The PDK used here is ASAP7 with modified .lib files: the timing, capacitance and power values were changed, while the .lef, .gds and wire RC files are unchanged. All results below are for the modified .lib, and differ from what the original PDK gives.

File: src/rtl/fifo_uart_tx.sv
// fifo_uart_tx: pops one word per frame from a FIFO read port
// and sends it as an async start/data/[parity]/stop frame on tx.
module fifo_uart_tx #(
    parameter int DATA_WIDTH   = 8,
    parameter int CLKS_PER_BIT = 16,
    parameter int PARITY_EN    = 0,
    parameter int PARITY_ODD   = 0
) (
    input  logic                  clk,
    input  logic                  reset,
    input  logic [DATA_WIDTH-1:0] in_data,
    input  logic                  in_valid,
    output logic                  in_latch,
    output logic                  tx,
    output logic                  busy
);

    localparam int CW = (CLKS_PER_BIT > 1) ? $clog2(CLKS_PER_BIT) : 1;
    localparam int IW = (DATA_WIDTH > 1) ? $clog2(DATA_WIDTH) : 1;

    localparam logic [CW-1:0] CNT_LAST = CW'(CLKS_PER_BIT - 1);
    localparam logic [IW-1:0] IDX_LAST = IW'(DATA_WIDTH - 1);

    localparam logic [2:0] S_IDLE   = 3'd0;
    localparam logic [2:0] S_START  = 3'd1;
    localparam logic [2:0] S_DATA   = 3'd2;
    localparam logic [2:0] S_PARITY = 3'd3;
    localparam logic [2:0] S_STOP   = 3'd4;

    logic [2:0]            state;
    logic [2:0]            state_nx;
    logic [CW-1:0]         cnt;
    logic [CW-1:0]         cnt_nx;
    logic [IW-1:0]         idx;
    logic [IW-1:0]         idx_nx;
    logic [IW-1:0]         idx_inc;
    logic [DATA_WIDTH-1:0] shreg;
    logic [DATA_WIDTH-1:0] shreg_nx;
    logic                  tx_nx;
    logic                  busy_nx;
    logic                  bit_end;
    logic                  pop;
    logic                  par_bit;

    assign bit_end  = (cnt == CNT_LAST);
    assign idx_inc  = idx + 1'b1;
    assign par_bit  = (^shreg) ^ (PARITY_ODD != 0);

    // Pop only while idle or on the final stop cycle; never in reset.
    assign pop = reset && in_valid &&
                 ((state == S_IDLE) || ((state == S_STOP) && bit_end));
    assign in_latch = pop;

    // Next-state, counter and next line-level computation.
    always_comb begin
        state_nx = state;
        cnt_nx   = cnt;
        idx_nx   = idx;
        shreg_nx = shreg;
        tx_nx    = tx;
        busy_nx  = busy;
        unique case (state)
            S_IDLE: begin
                tx_nx   = 1'b1;
                busy_nx = 1'b0;
                cnt_nx  = '0;
                if (pop) begin
                    shreg_nx = in_data;
                    state_nx = S_START;
                    tx_nx    = 1'b0;
                    busy_nx  = 1'b1;
                end
            end
            S_START: begin
                if (bit_end) begin
                    cnt_nx   = '0;
                    idx_nx   = '0;
                    state_nx = S_DATA;
                    tx_nx    = shreg[0];
                end else begin
                    cnt_nx = cnt + 1'b1;
                end
            end
            S_DATA: begin
                if (bit_end) begin
                    cnt_nx = '0;
                    if (idx == IDX_LAST) begin
                        if (PARITY_EN != 0) begin
                            state_nx = S_PARITY;
                            tx_nx    = par_bit;
                        end else begin
                            state_nx = S_STOP;
                            tx_nx    = 1'b1;
                        end
                    end else begin
                        idx_nx = idx_inc;
                        tx_nx  = shreg[idx_inc];
                    end
                end else begin
                    cnt_nx = cnt + 1'b1;
                end
            end
            S_PARITY: begin
                if (bit_end) begin
                    cnt_nx   = '0;
                    state_nx = S_STOP;
                    tx_nx    = 1'b1;
                end else begin
                    cnt_nx = cnt + 1'b1;
                end
            end
            S_STOP: begin
                if (bit_end) begin
                    cnt_nx = '0;
                    if (pop) begin
                        shreg_nx = in_data;
                        state_nx = S_START;
                        tx_nx    = 1'b0;
                        busy_nx  = 1'b1;
                    end else begin
                        state_nx = S_IDLE;
                        tx_nx    = 1'b1;
                        busy_nx  = 1'b0;
                    end
                end else begin
                    cnt_nx = cnt + 1'b1;
                end
            end
            default: begin
                state_nx = S_IDLE;
                cnt_nx   = '0;
                tx_nx    = 1'b1;
                busy_nx  = 1'b0;
            end
        endcase
    end

    // State and output registers with synchronous active-low reset.
    always_ff @(posedge clk) begin
        if (!reset) begin
            state <= S_IDLE;
            cnt   <= '0;
            idx   <= '0;
            shreg <= '0;
            tx    <= 1'b1;
            busy  <= 1'b0;
        end else begin
            state <= state_nx;
            cnt   <= cnt_nx;
            idx   <= idx_nx;
            shreg <= shreg_nx;
            tx    <= tx_nx;
            busy  <= busy_nx;
        end
    end

endmodule
File: config.mk
export PLATFORM = asap7
export DESIGN_NAME = fifo_uart_tx
export DESIGN_NICKNAME = d
export VERILOG_FILES = /design/src/rtl/fifo_uart_tx.sv
export SDC_FILE = /design/constraint.sdc
export NUM_CORES = 1
export LEC_CHECK = 0
export ABC_CLOCK_PERIOD_IN_PS = 430
export BUFFER_PORTS_ARGS = -buffer_cell BUFx2_ASAP7_75t_R
export CORE_ASPECT_RATIO = 0.9
export CORE_UTILIZATION = 40
export CORNER = TC
export CTS_CLUSTER_SIZE = 16
export DETAILED_ROUTE_END_ITERATION = 6
export SKIP_LAST_GASP = 1
export SYNTH_ARGS = -nofsm -noshare
export SYNTH_HDL_FRONTEND = slang
export SYNTH_SLANG_ARGS = --single-unit
export TC_NLDM_LIB_FILES = /design/modified/asap7sc7p5t_AO_RVT_TT_nldm_211120.lib /design/modified/asap7sc7p5t_INVBUF_RVT_TT_nldm_220122.lib /design/modified/asap7sc7p5t_OA_RVT_TT_nldm_211120.lib /design/modified/asap7sc7p5t_SIMPLE_RVT_TT_nldm_211120.lib /design/modified/asap7sc7p5t_SEQ_RVT_TT_nldm_220123.lib
File: constraint.sdc
# times in ps, capacitances in fF
create_clock -name clk -period 430 [get_ports clk]
set_clock_uncertainty 20 [all_clocks]
set_input_delay 43 -clock clk [delete_from_list [all_inputs] [get_ports clk]]
set_output_delay 43 -clock clk [all_outputs]
set_load 2 [all_outputs]
File: asap7_excerpts/config.mk
# From asap7/config.mk (excerpt)
# A value set with ?= is a default, which the design's own settings replace.
export DONT_USE_CELLS          = *x1p*_ASAP7* *xp*_ASAP7*
export DONT_USE_CELLS          += SDF* ICG*
export PLACE_DENSITY ?= 0.60
export MIN_ROUTING_LAYER       ?= M2
export MIN_CLK_ROUTING_LAYER   ?= M4
export MAX_ROUTING_LAYER       ?= M7
File: asap7_excerpts/tech.lef
# From asap7/lef/asap7_tech_1x_201209.lef (excerpt)
LAYER M2
  TYPE ROUTING ;
  DIRECTION HORIZONTAL ;
  WIDTH 0.018 ;
  PITCH 0.045 0.036 ;
END M2
LAYER M3
  TYPE ROUTING ;
  DIRECTION VERTICAL ;
  PITCH 0.036 ;
  WIDTH 0.018 ;
END M3
LAYER M4
  TYPE ROUTING ;
  DIRECTION HORIZONTAL ;
  PITCH 0.048 ;
  WIDTH 0.024 ;
END M4
LAYER M5
  TYPE ROUTING ;
  DIRECTION VERTICAL ;
  PITCH 0.048 ;
  WIDTH 0.024 ;
END M5
LAYER M6
  TYPE ROUTING ;
  DIRECTION HORIZONTAL ;
  PITCH 0.064 ;
  WIDTH 0.032 ;
END M6
LAYER M7
  TYPE ROUTING ;
  DIRECTION VERTICAL ;
  PITCH 0.064 ;
  WIDTH 0.032 ;
  TYPE ROUTING ;
  DIRECTION VERTICAL ;
END M7
# From asap7/lef/asap7sc7p5t_28_R_1x_220121a.lef (excerpt)
SITE asap7sc7p5t
  CLASS CORE ;
  SIZE 0.054 BY 0.270 ;
END asap7sc7p5t
File: asap7_excerpts/setRC.tcl
# From asap7/setRC.tcl (excerpt)
# kohm/um and fF/um, for estimates until the routed wires are extracted.
set_layer_rc -layer M2 -resistance 4.62311E-02 -capacitance 1.84542E-01
set_layer_rc -layer M3 -resistance 3.63251E-02 -capacitance 1.53955E-01
set_layer_rc -layer M4 -resistance 2.03083E-02 -capacitance 1.89434E-01
set_layer_rc -layer M5 -resistance 1.93005E-02 -capacitance 1.71593E-01
set_layer_rc -layer M6 -resistance 1.18619E-02 -capacitance 1.76146E-01
set_layer_rc -layer M7 -resistance 1.25311E-02 -capacitance 1.47030E-01
set_wire_rc -signal -resistance 3.23151E-02 -capacitance 1.73323E-01
set_wire_rc -clock -resistance 5.13971E-02 -capacitance 1.44549E-01
File: asap7_excerpts/modified/cells.lib
/* modified .lib: these are not the original PDK's values */
/* Excerpt of the modified library that the flow read. It holds, for a selection of cell families,
   the type with the most total area after synthesis of the first run. Some cells of the worst setup
   path after synthesis of the first run are included. Delay tables are given for some arcs of that
   path, cut to the rows and columns near its slews and loads. Where several tables fit an arc's
   edges, the slowest sets its delay; tables that set no delay on this path are left out. Further
   tables are examples, with their first few index points only. Units and nominal conditions, the
   same in each file, are given once. Other cells, attributes and tables are omitted. */
/* /design/modified/asap7sc7p5t_AO_RVT_TT_nldm_211120.lib (modified) */
library (asap7sc7p5t_AO_RVT_TT_nldm_211120) {
  delay_model : table_lookup;
  capacitive_load_unit (1,ff);
  leakage_power_unit : "1pW";
  time_unit : "1ps";
  voltage_unit : "1V";
  nom_voltage : 0.7;
  lu_table_template (delay_template_7x7_x1) {
    variable_1 : input_net_transition;
    variable_2 : total_output_net_capacitance;
  }
  power_lut_template (power_template_7x7_x1) {
    variable_1 : input_transition_time;
    variable_2 : total_output_net_capacitance;
  }
  cell (AO21x1_ASAP7_75t_R) {
    area : 0.08748;
    leakage_power () {
      value : 209.906;
    }
    pin (Y) {
      direction : output;
      function : "(A1 * A2) + (B)";
      timing () {
        related_pin : "A1";
        timing_sense : positive_unate;
        timing_type : combinational;
        cell_rise (delay_template_7x7_x1) {
          index_1 ("5, 10");
          index_2 ("0.72, 1.44");
          values ( \
            "32.1424, 38.4512", \
            "34.2782, 40.5839" \
          );
        }
      }
      internal_power () {
        related_pin : "B";
        when : "(!A1 * !A2)";
        rise_power (power_template_7x7_x1) {
          index_1 ("5, 10, 20");
          index_2 ("0.72, 1.44");
          values ( \
            "0.119265, 0.124049", \
            "0.114356, 0.11887", \
            "0.109546, 0.11335" \
          );
        }
      }
    }
    pin (A1) {
      direction : input;
      capacitance : 0.572706;
      rise_capacitance : 0.572706;
      fall_capacitance : 0.563903;
    }
    pin (A2) {
      direction : input;
      capacitance : 0.587121;
      rise_capacitance : 0.587121;
      fall_capacitance : 0.586698;
    }
    pin (B) {
      direction : input;
      capacitance : 0.587859;
      rise_capacitance : 0.581445;
      fall_capacitance : 0.587859;
    }
  }
}
/* /design/modified/asap7sc7p5t_INVBUF_RVT_TT_nldm_220122.lib (modified) */
library (asap7sc7p5t_INVBUF_RVT_TT_nldm_211120) {
  lu_table_template (delay_template_7x7_x1) {
    variable_1 : input_net_transition;
    variable_2 : total_output_net_capacitance;
  }
  cell (BUFx3_ASAP7_75t_R) {
    area : 0.08748;
    leakage_power () {
      value : 249.656;
    }
    pin (Y) {
      direction : output;
      function : "A";
    }
    pin (A) {
      direction : input;
      capacitance : 0.566631;
      rise_capacitance : 0.566631;
      fall_capacitance : 0.566609;
    }
  }
  cell (BUFx6f_ASAP7_75t_R) {
    area : 0.1458;
    pin (Y) {
      direction : output;
      function : "A";
      timing () {
        related_pin : "A";
        timing_sense : positive_unate;
        timing_type : combinational;
        cell_fall (delay_template_7x7_x1) {
          index_1 ("10, 20, 40");
          index_2 ("2.88, 5.76");
          values ( \
            "23.699, 26.7145", \
            "28.4889, 31.4617", \
            "36.5468, 39.6671" \
          );
        }
      }
    }
    pin (A) {
      direction : input;
      capacitance : 1.08258;
      rise_capacitance : 1.08152;
      fall_capacitance : 1.08258;
    }
  }
  cell (INVx1_ASAP7_75t_R) {
    area : 0.04374;
    leakage_power () {
      value : 60.3674;
    }
    pin (Y) {
      direction : output;
      function : "!A";
    }
    pin (A) {
      direction : input;
      capacitance : 0.588932;
      rise_capacitance : 0.588932;
      fall_capacitance : 0.588665;
    }
  }
  cell (INVx6_ASAP7_75t_R) {
    area : 0.11664;
    pin (Y) {
      direction : output;
      function : "!A";
      timing () {
        related_pin : "A";
        timing_sense : negative_unate;
        timing_type : combinational;
        cell_fall (delay_template_7x7_x1) {
          index_1 ("40, 80, 160, 320");
          index_2 ("5.76, 11.52, 23.04");
          values ( \
            "24.0828, 33.3132, 46.9763", \
            "31.5764, 44.4067, 63.2404", \
            "41.0998, 58.6843, 85.0763", \
            "52.3451, 76.5512, 113.107" \
          );
        }
      }
    }
    pin (A) {
      direction : input;
      capacitance : 3.30832;
      rise_capacitance : 3.30832;
      fall_capacitance : 3.30735;
    }
  }
}
/* /design/modified/asap7sc7p5t_OA_RVT_TT_nldm_211120.lib (modified) */
library (asap7sc7p5t_OA_RVT_TT_nldm_211120) {
  lu_table_template (delay_template_7x7_x1) {
    variable_1 : input_net_transition;
    variable_2 : total_output_net_capacitance;
  }
  cell (OA211x2_ASAP7_75t_R) {
    area : 0.11664;
    leakage_power () {
      value : 242.422;
    }
    pin (Y) {
      direction : output;
      function : "(A1 * B * C) + (A2 * B * C)";
      timing () {
        related_pin : "B";
        timing_sense : positive_unate;
        timing_type : combinational;
        when : "(A1 * A2 * C)";
        cell_fall (delay_template_7x7_x1) {
          index_1 ("10, 20, 40");
          index_2 ("1.44, 2.88");
          values ( \
            "61.5151, 68.2664", \
            "67.0268, 73.7455", \
            "79.7054, 86.3353" \
          );
        }
      }
    }
    pin (A1) {
      direction : input;
      capacitance : 0.385593;
      rise_capacitance : 0.381667;
      fall_capacitance : 0.385593;
    }
    pin (A2) {
      direction : input;
      capacitance : 0.408357;
      rise_capacitance : 0.408154;
      fall_capacitance : 0.408357;
    }
    pin (B) {
      direction : input;
      capacitance : 0.311111;
      rise_capacitance : 0.311111;
      fall_capacitance : 0.306164;
    }
    pin (C) {
      direction : input;
      capacitance : 0.319519;
      rise_capacitance : 0.319519;
      fall_capacitance : 0.312726;
    }
  }
  cell (OAI21x1_ASAP7_75t_R) {
    area : 0.11664;
    pin (Y) {
      direction : output;
      function : "(!A1 * !A2) + (!B)";
      timing () {
        related_pin : "A2";
        timing_sense : negative_unate;
        timing_type : combinational;
        cell_rise (delay_template_7x7_x1) {
          index_1 ("40, 80");
          index_2 ("5.76, 11.52, 23.04");
          values ( \
            "65.7893, 103.262, 177.693", \
            "82.0045, 121.234, 195.667" \
          );
        }
      }
    }
    pin (A1) {
      direction : input;
      capacitance : 0.878796;
      rise_capacitance : 0.878796;
      fall_capacitance : 0.86667;
    }
    pin (A2) {
      direction : input;
      capacitance : 0.752473;
      rise_capacitance : 0.752473;
      fall_capacitance : 0.752413;
    }
    pin (B) {
      direction : input;
      capacitance : 0.988045;
      rise_capacitance : 0.986355;
      fall_capacitance : 0.988045;
    }
  }
}
/* /design/modified/asap7sc7p5t_SIMPLE_RVT_TT_nldm_211120.lib (modified) */
library (asap7sc7p5t_SIMPLE_RVT_TT_nldm_211120) {
  lu_table_template (delay_template_7x7_x1) {
    variable_1 : input_net_transition;
    variable_2 : total_output_net_capacitance;
  }
  power_lut_template (power_template_7x7_x1) {
    variable_1 : input_transition_time;
    variable_2 : total_output_net_capacitance;
  }
  cell (AND3x1_ASAP7_75t_R) {
    area : 0.08748;
    leakage_power () {
      value : 156.178;
    }
    pin (Y) {
      direction : output;
      function : "(A * B * C)";
      timing () {
        related_pin : "A";
        timing_sense : positive_unate;
        timing_type : combinational;
        cell_rise (delay_template_7x7_x1) {
          index_1 ("5, 10");
          index_2 ("0.72, 1.44");
          values ( \
            "39.2067, 45.9772", \
            "41.5262, 48.3814" \
          );
        }
      }
      internal_power () {
        related_pin : "C";
        rise_power (power_template_7x7_x1) {
          index_1 ("5, 10, 20");
          index_2 ("0.72, 1.44");
          values ( \
            "0.0855733, 0.0893062", \
            "0.0827593, 0.0863211", \
            "0.0786108, 0.0818424" \
          );
        }
      }
    }
    pin (A) {
      direction : input;
      capacitance : 0.62514;
      rise_capacitance : 0.624448;
      fall_capacitance : 0.62514;
    }
    pin (B) {
      direction : input;
      capacitance : 0.586196;
      rise_capacitance : 0.586196;
      fall_capacitance : 0.573567;
    }
    pin (C) {
      direction : input;
      capacitance : 0.585427;
      rise_capacitance : 0.585427;
      fall_capacitance : 0.571634;
    }
  }
  cell (NAND2x1_ASAP7_75t_R) {
    area : 0.08748;
    leakage_power () {
      value : 176.085;
    }
    pin (Y) {
      direction : output;
      function : "(!A) + (!B)";
      timing () {
        related_pin : "A";
        timing_sense : negative_unate;
        timing_type : combinational;
        cell_rise (delay_template_7x7_x1) {
          index_1 ("5, 10");
          index_2 ("0.72, 1.44, 2.88");
          values ( \
            "12.1412, 15.6093, 22.3737", \
            "14.1482, 17.7302, 24.472" \
          );
        }
      }
    }
    pin (A) {
      direction : input;
      capacitance : 1.109;
      rise_capacitance : 1.109;
      fall_capacitance : 1.06845;
    }
    pin (B) {
      direction : input;
      capacitance : 1.10917;
      rise_capacitance : 1.1075;
      fall_capacitance : 1.10917;
    }
  }
  cell (NOR2x2_ASAP7_75t_R) {
    area : 0.1458;
    leakage_power () {
      value : 231.418;
    }
    pin (Y) {
      direction : output;
      function : "(!A * !B)";
      timing () {
        related_pin : "B";
        timing_sense : negative_unate;
        timing_type : combinational;
        cell_fall (delay_template_7x7_x1) {
          index_1 ("10, 20, 40");
          index_2 ("1.44, 2.88, 5.76, 11.52");
          values ( \
            "12.6602, 16.0488, 22.7706, 35.8542", \
            "16.2892, 20.6241, 27.6229, 40.6246", \
            "21.277, 27.2433, 36.3531, 50.5183" \
          );
        }
      }
    }
    pin (A) {
      direction : input;
      capacitance : 1.60256;
      rise_capacitance : 1.54599;
      fall_capacitance : 1.60256;
    }
    pin (B) {
      direction : input;
      capacitance : 1.70219;
      rise_capacitance : 1.70219;
      fall_capacitance : 1.69612;
    }
  }
  cell (OR3x1_ASAP7_75t_R) {
    area : 0.08748;
    leakage_power () {
      value : 118.544;
    }
    pin (Y) {
      direction : output;
      function : "(A) + (B) + (C)";
    }
    pin (A) {
      direction : input;
      capacitance : 0.585594;
      rise_capacitance : 0.585594;
      fall_capacitance : 0.583518;
    }
    pin (B) {
      direction : input;
      capacitance : 0.547531;
      rise_capacitance : 0.536326;
      fall_capacitance : 0.547531;
    }
    pin (C) {
      direction : input;
      capacitance : 0.547815;
      rise_capacitance : 0.535563;
      fall_capacitance : 0.547815;
    }
  }
  cell (OR4x1_ASAP7_75t_R) {
    area : 0.10206;
    pin (Y) {
      direction : output;
      function : "(A) + (B) + (C) + (D)";
      timing () {
        related_pin : "A";
        timing_sense : positive_unate;
        timing_type : combinational;
        cell_fall (delay_template_7x7_x1) {
          index_1 ("20, 40, 80");
          index_2 ("0.72, 1.44, 2.88");
          values ( \
            "37.6646, 42.0696, 49.1807", \
            "43.8558, 48.2296, 55.2851", \
            "53.2902, 57.7849, 65.3148" \
          );
        }
      }
    }
    pin (A) {
      direction : input;
      capacitance : 0.590213;
      rise_capacitance : 0.590213;
      fall_capacitance : 0.586573;
    }
    pin (B) {
      direction : input;
      capacitance : 0.546336;
      rise_capacitance : 0.535663;
      fall_capacitance : 0.546336;
    }
    pin (C) {
      direction : input;
      capacitance : 0.542299;
      rise_capacitance : 0.531659;
      fall_capacitance : 0.542299;
    }
    pin (D) {
      direction : input;
      capacitance : 0.56156;
      rise_capacitance : 0.549244;
      fall_capacitance : 0.56156;
    }
  }
  cell (XNOR2x2_ASAP7_75t_R) {
    area : 0.16038;
    leakage_power () {
      value : 309.863;
    }
    pin (Y) {
      direction : output;
      function : "(A * B) + (!A * !B)";
      timing () {
        related_pin : "A";
        timing_sense : positive_unate;
        timing_type : combinational;
        when : "B";
        cell_rise (delay_template_7x7_x1) {
          index_1 ("5, 10, 20");
          index_2 ("1.44, 2.88");
          values ( \
            "42.4538, 49.6185", \
            "44.6922, 51.8559", \
            "49.0506, 56.1906" \
          );
        }
      }
    }
    pin (A) {
      direction : input;
      capacitance : 0.904569;
      rise_capacitance : 0.900605;
      fall_capacitance : 0.904569;
    }
    pin (B) {
      direction : input;
      capacitance : 0.874524;
      rise_capacitance : 0.874524;
      fall_capacitance : 0.777266;
    }
  }
}
/* /design/modified/asap7sc7p5t_SEQ_RVT_TT_nldm_220123.lib (modified) */
library (asap7sc7p5t_SEQ_RVT_TT_nldm_220123) {
  lu_table_template (delay_template_7x7) {
    variable_1 : input_net_transition;
    variable_2 : total_output_net_capacitance;
  }
  power_lut_template (passive_power_template_7x1) {
    variable_1 : input_transition_time;
  }
  cell (DFFHQNx1_ASAP7_75t_R) {
    area : 0.2916;
    leakage_power () {
      value : 477.853;
    }
    pin (QN) {
      direction : output;
      function : "IQN";
      timing () {
        related_pin : "CLK";
        timing_sense : non_unate;
        timing_type : rising_edge;
        cell_rise (delay_template_7x7) {
          index_1 ("5, 10");
          index_2 ("1.44, 2.88");
          values ( \
            "92.6477, 106.854", \
            "95.7466, 109.956" \
          );
        }
      }
    }
    pin (CLK) {
      direction : input;
      capacitance : 0.356052;
      rise_capacitance : 0.35585;
      fall_capacitance : 0.356052;
      internal_power () {
        when : "(!D * !QN)";
        fall_power (passive_power_template_7x1) {
          index_1 ("5, 10");
          values ( \
            "0.585314, 0.581813" \
          );
        }
      }
    }
    pin (D) {
      direction : input;
      capacitance : 0.419117;
      rise_capacitance : 0.419117;
      fall_capacitance : 0.41678;
    }
    ff (IQN,IQNN) {
      clocked_on : "CLK";
      next_state : "!D";
    }
  }
}
Results with the modified .lib:
======== Cells and area after synthesis of the first run, for the excerpt's cell types ========
cells by type
  cell                           number  area (um^2)
  DFFHQNx1                       20      5.832
  AND3x1                         17      1.487
  AO21x1                         13      1.137
  INVx1                          18      0.787
  OA211x2                        5       0.583
  NAND2x1                        6       0.525
  OAI21x1                        4       0.467
  OR3x1                          4       0.350
  BUFx3                          3       0.262
  OR4x1                          2       0.204
  XNOR2x2                        1       0.160
  BUFx6f                         1       0.146
  NOR2x2                         1       0.146
  INVx6                          1       0.117
  types not in the excerpt (18)  35      3.791
  all cells                      131     15.994

======== Worst setup path after synthesis of the first run, arc by arc ========
Ideal clock, no wire load.
start of the path
  path type ............................... register to register
  clock arrival at the launching flip-flop .. 0.0 ps
arc by arc
  cell      pins     edges       input slew (ps)  fanout  load (fF)  cell delay (ps)  output arrival (ps)
  DFFHQNx1  CLK->QN  rise->rise  0.0              4       2.71       102.0            102.0
  OR3x4     B->Y     rise->rise  63.8             4       3.95       41.6             143.6
  NOR2x2    B->Y     rise->fall  17.2             7       4.63       23.6             167.2
  OAI21x1   A2->Y    fall->rise  47.2             10      8.85       89.0             256.2
  INVx6     A->Y     rise->fall  142.3            10      7.28       43.3             299.5
  OR4x1     A->Y     fall->fall  54.7             1       0.31       44.8             344.3
  OA211x2   B->Y     fall->fall  12.7             1       1.08       61.3             405.7
  BUFx6f    A->Y     fall->fall  24.0             1       0.42       27.5             433.2
end of the path
  arrival ................................. 433.2 ps
  data required time ...................... 400.3 ps
  setup slack ............................. -32.9 ps

Results with the modified .lib:
==> impl_metrics.env, run 1 <==
export IMPL_syn_avg_cell_area_um2=0.122
export IMPL_track_usage_pct=5.57
export IMPL_grt_pass1_wl_um=522
export IMPL_dieWidth_um=8.67
export IMPL_clockBufferDepth=2
export IMPL_synth_cells=131
export IMPL_p_total_uw=133
export IMPL_yosys_warnings=1
export IMPL_hp_class="input pin to flip-flop"
export IMPL_core_rowCount=21
export IMPL_crit_path_end_kind="flip-flop"
export IMPL_route_detailed_drc=0
export IMPL_synthMostInstantiatedCell="DFFHQNx1"
export IMPL_path_max_fanout=4
export IMPL_synth_comb_area_leader="simple AND/OR/NAND/NOR gates"
export IMPL_cp_slowest_cell="DFFHQNx1"
export IMPL_hold_violations=0
export IMPL_io_pins=14
export IMPL_coreArea_um2=37.4
export IMPL_finalCritPeriodShare_pct=99.4
export IMPL_synth_top_cells_by_area="DFFHQNx1, AND3x1, AO21x1"
export IMPL_syn2layout_area_growth_pct=38.3
export IMPL_synth_compound_area_share_pct=23.5
export IMPL_yosysUniqueCellTypes=32
export IMPL_leakagePower_nw=36.6
export IMPL_synth_xor_area_share_pct=2.01
export IMPL_cts_tree="done"
export IMPL_worst_slew_margin_rel_pct=76.9
export IMPL_syn_area_um2=16.0
export IMPL_cts_root_buffer="BUFx2"
export IMPL_clkSinkCount=20
export IMPL_numCtsBuffers=3
export IMPL_htreeDepth=1
export IMPL_clock_latency_ps=61
export IMPL_grt_pass1_vias=1198
export IMPL_max_freq_mhz=2340
export IMPL_syn_nets=142
export IMPL_outcome="finished, final reports clean"
export IMPL_synth_seq_cells=20
export IMPL_gr_usage_m4_pct=2.21
export IMPL_power_density_mw_per_mm2=6000
export IMPL_path_class="flip-flop to flip-flop"
export IMPL_avgRoutedWirePerCell_um=1.39
export IMPL_synth_simple_area_share_pct=26.6
export IMPL_drtAntennaViolNets=0
export IMPL_nNetsFinal=196
export IMPL_grt_ovfl_total=0
export IMPL_grt_busiest_layer="M2"
export IMPL_crit_path_start_kind="flip-flop"
export IMPL_whs_ps=7.22
export IMPL_peakVddDrop_uv=1640
export IMPL_drt_iter0_drc=24
export IMPL_vias_per_cell=5.84
export IMPL_yosys_top_cells_count="DFFHQNx1, INVx1, AND3x1"
export IMPL_maxCapViolations=0
export IMPL_tightestPinTransition_ps=74.0
export IMPL_grt_max_degree=17
export IMPL_drv_slew=0
export IMPL_required_ps=452
export IMPL_use_m2_pct=13.2
export IMPL_num_vias=1320
export IMPL_yosys_area_share_adder_pct=0
export IMPL_numPortBuffers=13
export IMPL_wirelength_um=314
export IMPL_synthFlopType="DFFHQNx1"
export IMPL_period_minus_slack_ps=427
export IMPL_setup_viol=0
export IMPL_fin_area_um2=22.1
export IMPL_arrival_ps=450
export IMPL_dp_cells=196
export IMPL_drive_above_1_share_pct=50.0
export IMPL_gp_congestion=0.490
export IMPL_die_area_um2=69.3
export IMPL_place_area_um2=19.1
export IMPL_synth_top_area_share_pct=36.5
export IMPL_antenna_cells=0
export IMPL_rsz0062_at_grt="true"
export IMPL_first_pass_iters=2
export IMPL_start_util_pct=42.8
export IMPL_max_stage_delay_ps=109
export IMPL_cp_cell_sequence="BUFx3, BUFx6f, INVx3, AND3x1, OA21x2, AND3x1, OA21x2"
export IMPL_hpwlAfterDp_um=218
export IMPL_yosysSeqAreaShare_pct=36.5
export IMPL_instances_no_fill=226
export IMPL_ys_async_sr_fraction_pct=0
export IMPL_clk_pin_slew_worst_paths_ps=40
export IMPL_synth_top_area_cell="DFFHQNx1"
export IMPL_final_fill_count=197
export IMPL_die_h_um=8.00
export IMPL_use_m3_pct=10.2
[path summary, 6_finish.rpt]
path                                  from  depth (start not counted)  slack, ps       end
worst min register to register          tx                          1         80        tx
worst max register to register    state[0]                          7          3    idx[1]
worst min-delay path            in_data[7]                          3          7  shreg[7]
worst max-delay path              state[0]                          7          3    idx[1]
[state kept, by name, indices dropped and copies added (netlist names)]
signal and flops:
idx 3, tx 1, busy 1, state 3, cnt 4, shreg 8
[power breakdown]
group / internal, mW / switching (mW) / total (mW) / leakage (nW)
Combinational: 0.0227 / 0.0140 / 0.0367 / 26.9
Clock: 0.0184 / 0.0147 / 0.0330 / 0.541
Sequential: 0.0611 / 0.00190 / 0.0630 / 9.25
Total: 0.102 / 0.0306 / 0.133 / 36.6
[final cells by class]
class | count | area [um2] | area share (%)
Clock buffer | 4 | 0.394 | 1.78
Tap cell | 42 | 1.22 | 5.54
Timing Repair Buffer | 58 | 5.13 | 23.2
Inverter | 20 | 1.06 | 4.81
Sequential cell | 20 | 5.83 | 26.4
Multi-Input combinational cell | 82 | 8.47 | 38.3
[per-layer routing]
metal | vias up | wire, um
M1 | 551 | -
M2 | 681 | 132
M3 | 78 | 143
M4 | 10 | 29
M5 | 0 | 8
M6 | 0 | 0
M7 | - | 0
[critical path, delay by kind of cell, from the launching register on]
| kind | cells | cell delay, ps |
|---|---|---|
| flip-flops | 1 | 109 |
| AND/OR/NAND/NOR | 2 | 99 |
| AO/OA/AOI/OAI | 2 | 93 |
| buffers and inverters | 3 | 87 |
[kinds of logic (layout without fill, tap and decap cells)]
logic type / Yosys count / after routing
and+or+nand+nor: 46 / 46
AOI/OAI and AO/OA: 34 / 34
buffers and inverters: 29 / 82
DFF: 20 / 20
xor gates and xnor gates: 2 / 2
[metrics by stage]
stage          TNS [ps]  setup WS (ps)  utilization, %
6_report              0           2.78            59.2
5_1_grt           -22.6          -10.0            59.2
4_1_cts           -3.86          -3.86            55.9
3_5_place_dp          0           3.58            51.2
3_3_place_gp          0           5.69            51.2
2_1_floorplan     -32.9          -32.9               -
[placed cells by master, fill, tap and decap left out, drive strengths merged]
| cell type | n |
|---|---|
| AND2 | 10 |
| AND3 | 17 |
| AND4 | 2 |
| AO21 | 13 |
| AO221 | 2 |
| AO32 | 1 |
| AOI21 | 2 |
| AOI211 | 1 |
| AOI22 | 1 |
| AOI221 | 1 |
| BUF | 62 |
| DFFHQN | 20 |
| INV | 20 |
| NAND2 | 6 |
| NOR2 | 2 |
| OA21 | 4 |
| OA211 | 5 |
| OAI21 | 4 |
| OR2 | 1 |
| OR3 | 5 |
| OR4 | 2 |
| OR5 | 1 |
| XNOR2 | 1 |
| XOR2 | 1 |
[repair_timing]
item,in CTS,in global routing
pin swaps,5,9
hold buffers,8,0
endpoints found under the hold margin,8,0
gates resized for setup,4,11
setup buffers,8,10
endpoints found under the setup margin,3,6
Power figures use the tool's default switching activity.
==> run 2: changes to the inputs <==
--- a/config.mk
+++ b/config.mk
@@ -5,7 +5,7 @@
 export SDC_FILE = /design/constraint.sdc
 export NUM_CORES = 1
 export LEC_CHECK = 0
-export ABC_CLOCK_PERIOD_IN_PS = 430
+export ABC_CLOCK_PERIOD_IN_PS = 503
 export BUFFER_PORTS_ARGS = -buffer_cell BUFx2_ASAP7_75t_R
 export CORE_ASPECT_RATIO = 0.9
 export CORE_UTILIZATION = 40
==> constraint.sdc (replaced) <==
# times in ps, capacitances in fF
create_clock -name clk -period 503 [get_ports clk]
set_clock_uncertainty 20 [all_clocks]
set_input_delay 50.3 -clock clk [delete_from_list [all_inputs] [get_ports clk]]
set_output_delay 50.3 -clock clk [all_outputs]
set_load 2 [all_outputs]
Results with the modified .lib:
==> impl_metrics.env, run 2 (synthesized netlist as in run 1, its figures left out) <==
export IMPL_outcome="finished, final reports clean"
export IMPL_finalWorstSetupSlack_ps=19.6
export IMPL_drt_iter0_drc=43
export IMPL_numPortBuffers=13
export IMPL_crit_path_start_kind="flip-flop"
export IMPL_maxCapViolations=0
export IMPL_num_vias=1195
export IMPL_regArea_um2=5.83
export IMPL_finalCritPeriodShare_pct=96.1
export IMPL_worst_slew_margin_rel_pct=64.0
export IMPL_track_usage_pct=4.96
export IMPL_syn2layout_area_growth_pct=19.0
export IMPL_required_ps=433
export IMPL_clk_pin_slew_worst_paths_ps=42
export IMPL_pre_cts_slack_ps=46.2
export IMPL_grt_pass1_vias=1067
export IMPL_die_area_um2=69.3
export IMPL_max_freq_mhz=2070
export IMPL_nNetsFinal=168
export IMPL_max_flop_register="shreg"
export IMPL_grt_ovfl_total=0
export IMPL_start_util_pct=42.8
export IMPL_io_pins=14
export IMPL_final_common_cell="BUFx2"
export IMPL_coreArea_um2=37.4
export IMPL_power_density_mw_per_mm2=5180
export IMPL_vias_per_cell=6.04
export IMPL_peakVddDrop_uv=1250
export IMPL_first_pass_iters=2
export IMPL_rsz0062_at_grt="false"
export IMPL_route_detailed_drc=0
export IMPL_path_class="flip-flop to primary output"
export IMPL_drv_slew=0
export IMPL_wirelength_um=271
export IMPL_cts_tree="done"
export IMPL_reg_top3="shreg: 8 flops, cnt: 4 flops"
export IMPL_clkSinkCount=20
export IMPL_antenna_cells=0
export IMPL_crit_path_end_kind="primary output"
export IMPL_fin_tns_setup_ps=0
export IMPL_tightestPinTransition_ps=115
export IMPL_hp_class="input pin to flip-flop"
export IMPL_core_rowCount=21
export IMPL_dieWidth_um=8.67
export IMPL_leakagePower_nw=28.6
export IMPL_p_total_uw=98.5
export IMPL_final_fill_count=200
export IMPL_hold_violations=0
export IMPL_clock_latency_ps=61
export IMPL_htreeDepth=1
export IMPL_gp_congestion=0.480
export IMPL_period_minus_slack_ps=483
export IMPL_whs_ps=14.4
export IMPL_final_cell_mix="BUFx2, DFFHQNx1, INVx1"
export IMPL_grt_pass1_wl_um=456
export IMPL_numCtsBuffers=3
export IMPL_die_h_um=8.00
export IMPL_setup_viol=0
export IMPL_drtAntennaViolNets=0
export IMPL_drive_above_1_share_pct=39.1
export IMPL_cts_root_buffer="BUFx2"
export IMPL_hpwlAfterDp_um=202
export IMPL_clockBufferDepth=2
export IMPL_arrival_ps=413
export IMPL_multi_input_area_um2=8.34
export IMPL_avgRoutedWirePerCell_um=1.37
export IMPL_path_max_fanout=10
export IMPL_largest_reg_flops=8
export IMPL_grt_max_degree=17
[run 2: changes by cell type in the layout (fill, tap and decap cells not counted), sizes merged]
cell	before	now
BUF	62	33
INV	20	21
[run 2: worst paths after layout]
check	start	endpoint	slack, ps	depth (start not counted)
max	cnt[1]	in_latch	20	6
min	in_data[5]	shreg[5]	14	3
max reg2reg	idx[1]	idx[1]	50	5
min reg2reg	tx	tx	82	1
[run 2: what timing repair did]
item	in CTS	in global routing
setup buffers	2	1
gates resized for setup	0	2
setup endpoints to repair	1	1
endpoints found under the hold margin	8	0
hold buffers	8	0
[run 2: area by class of cell]
class,count,share of cell area (%)
clock inverters,1,0.383
multi-input cells,82,43.8
clock buffers,3,1.15
well taps,42,6.44
repair buffers,30,12.5
inverters,20,5.06
flip-flops and latches,20,30.7
[run 2: routing by layer]
| metal | up-vias | GRT usage (%) | wire length (um) |
|---|---|---|---|
| M1 | 495 | - | - |
| M2 | 617 | 11.6 | 107 |
| M3 | 71 | 9.18 | 124 |
| M4 | 12 | 1.63 | 28 |
| M5 | 0 | 1.88 | 10 |
| M6 | 0 | 0 | 0 |
| M7 | - | 0 | 0 |
[run 2: through the flow]
| step | cell area (um2) | util (%) | cells |
|---|---|---|---|
| finish | 19.0 | 50.9 | 198 |
| CTS | 18.9 | 50.5 | 197 |
| floorplan | 16.0 | - | 131 |
| detailed placement | 17.8 | 47.7 | 183 |
| global placement | 17.8 | 47.7 | 183 |
| global route | 19.0 | 50.9 | 198 |
[run 2: power by group]
part	total (mW)	switching, mW	leakage [nW]	internal (mW)
Clock	0.0214	0.0130	0.340	0.00846
Combinational	0.0233	0.0103	19.0	0.0130
Sequential	0.0538	0.00157	9.25	0.0522
Total	0.0985	0.0248	28.6	0.0737
[run 2: critical path, stage by stage, from the launching register on]
cell	delay, ps
DFFHQNx1	119
OR3x4	66
NOR2x2	32
OAI21x1	29
BUFx6f	40
INVx6	25
BUFx2	35
==> run 3: changes to the inputs <==
--- a/config.mk
+++ b/config.mk
@@ -12,6 +12,7 @@
 export CORNER = TC
 export CTS_CLUSTER_SIZE = 16
 export DETAILED_ROUTE_END_ITERATION = 6
+export HOLD_SLACK_MARGIN = 15.0
 export SKIP_LAST_GASP = 1
 export SYNTH_ARGS = -nofsm -noshare
 export SYNTH_HDL_FRONTEND = slang
Results with the modified .lib:
==> impl_metrics.env, run 3 (synthesized netlist as in run 1, its figures left out) <==
export IMPL_grt_ovfl_total=0
export IMPL_switching_share_pct=25.2
export IMPL_crit_start="cnt[1]"
export IMPL_cts_tree="done"
export IMPL_grt_pass1_vias=1126
export IMPL_finalWorstSetupSlack_ps=17.4
export IMPL_arrival_ps=415
export IMPL_use_m3_pct=9.85
export IMPL_multi_input_area_um2=8.34
export IMPL_crit_path_end_kind="primary output"
export IMPL_period_minus_slack_ps=486
export IMPL_track_usage_pct=5.09
export IMPL_p_clk_share_pct=21.5
export IMPL_combinationalPowerShare_pct=24.7
export IMPL_numPortBuffers=13
export IMPL_grt_pass1_wl_um=469
export IMPL_final_cell_mix="BUFx2, DFFHQNx1, INVx1"
export IMPL_io_pins=14
export IMPL_max_flop_register="shreg"
export IMPL_p_seq_share_pct=53.9
export IMPL_finish_utilization_pct=52.5
export IMPL_p_int_uw=74.6
export IMPL_rsz0062_at_grt="false"
export IMPL_die_area_um2=69.3
export IMPL_numCtsBuffers=3
export IMPL_num_vias=1241
export IMPL_max_freq_mhz=2060
export IMPL_fin_area_um2=19.6
export IMPL_drive_above_1_share_pct=42.1
export IMPL_drtAntennaViolNets=0
export IMPL_vias_per_cell=6.02
export IMPL_die_h_um=8.00
export IMPL_crit_path_start_kind="flip-flop"
export IMPL_dp_cells=183
export IMPL_gp_congestion=0.480
export IMPL_grt_max_degree=17
export IMPL_regArea_um2=5.83
export IMPL_clk_pin_slew_worst_paths_ps=42
export IMPL_wirelength_um=280
export IMPL_clock_latency_ps=61
export IMPL_path_max_fanout=10
export IMPL_finalCritPeriodShare_pct=96.5
export IMPL_hpwlAfterDp_um=202
export IMPL_hp_class="input pin to flip-flop"
export IMPL_place_area_um2=17.8
export IMPL_clkSinkCount=20
export IMPL_core_rowCount=21
export IMPL_power_density_mw_per_mm2=5090
export IMPL_dieWidth_um=8.67
export IMPL_start_util_pct=42.8
export IMPL_final_fill_count=205
export IMPL_fin_tns_setup_ps=0
export IMPL_worst_slew_margin_rel_pct=64.1
export IMPL_htreeDepth=1
export IMPL_coreArea_um2=37.4
export IMPL_avgRoutedWirePerCell_um=1.36
export IMPL_tightestPinTransition_ps=115
export IMPL_outcome="finished, final reports clean"
export IMPL_nNetsFinal=176
export IMPL_antenna_cells=0
export IMPL_drv_slew=0
export IMPL_final_common_cell="BUFx2"
export IMPL_instances_no_fill=206
export IMPL_leakagePower_nw=29.3
export IMPL_largest_reg_flops=8
export IMPL_route_detailed_drc=0
export IMPL_maxCapViolations=0
export IMPL_first_pass_iters=2
export IMPL_path_class="flip-flop to primary output"
export IMPL_use_m2_pct=11.6
export IMPL_gr_usage_m4_pct=1.52
export IMPL_pre_cts_slack_ps=46.2
export IMPL_drt_iter0_drc=44
export IMPL_required_ps=433
export IMPL_hold_violations=0
export IMPL_setup_viol=0
export IMPL_rr_startpoint="idx[1]"
export IMPL_clockBufferDepth=2
export IMPL_peakVddDrop_uv=1260
export IMPL_reg_top3="shreg: 8 flops, cnt: 4 flops"
export IMPL_holdCritStartpoint="reset"
export IMPL_p_switching_uw=25.1
export IMPL_cts_root_buffer="BUFx2"
export IMPL_r2r_slack_ps=49
export IMPL_grt_busiest_layer="M2"
export IMPL_syn2layout_area_growth_pct=22.6
run 3: cell count changes in the layout (fill, tap and decap cells not counted):
| cell | change |
|---|---|
| BUFx2 | +8 |
run 3: power by group through the flow:
| stage | sequential, mW | clock [mW] | combinational [mW] |
|---|---|---|---|
| detailed placement | 0.0562 | 0 | 0.0210 |
| finish | 0.0538 | 0.0214 | 0.0246 |
| global route | 0.0539 | 0.0230 | 0.0256 |
| CTS | 0.0538 | 0.0219 | 0.0240 |
| floorplan | 0.0559 | 0 | 0.0186 |
| global placement | 0.0562 | 0 | 0.0209 |
run 3: what timing repair did:
action	CTS	global route
setup buffers	2	1
hold endpoints to repair	8	1
setup endpoints to repair	1	1
hold buffers	15	1
resized for setup	0	2
run 3: path summary, 6_finish.rpt:
check | end | cells after the start
worst max-delay path | in_latch | 6
worst min register to register | tx | 1
worst min-delay path | idx[0] | 3
worst max register to register | idx[1] | 5
run 3: per-layer routing:
metal	vias to the layer above	wire (um)	share of wire, %
M7	-	0	0
M6	0	0	0
M5	0	10	3.6
M4	12	24	8.6
M3	64	133	48
M2	654	112	40
M1	511	-	-
run 3: worst max-delay path, cell delays in order, from the launching register on:
cell      delay [ps]
DFFHQNx1         119
OR3x4             66
NOR2x2            32
OAI21x1           29
BUFx6f            41
INVx6             26
BUFx2             36
run 3: layout make-up:
cell class / instances / share of cell area (%)
multi-input cells: 82 / 42.5
inverters: 20 / 4.91
flip-flops and latches: 20 / 29.7
clock inverters: 1 / 0.372
clock buffers: 3 / 1.12
well taps: 42 / 6.25
repair buffers: 38 / 15.1
run 3: per-stage QoR:
step | hold slack, ps | total power [mW]
floorplan | 48.1 | 0.0746
global placement | 72.8 | 0.0771
detailed placement | 73.2 | 0.0772
finish | 33.6 | 0.0998
CTS | 16.8 | 0.0996
global route | 32.6 | 0.102
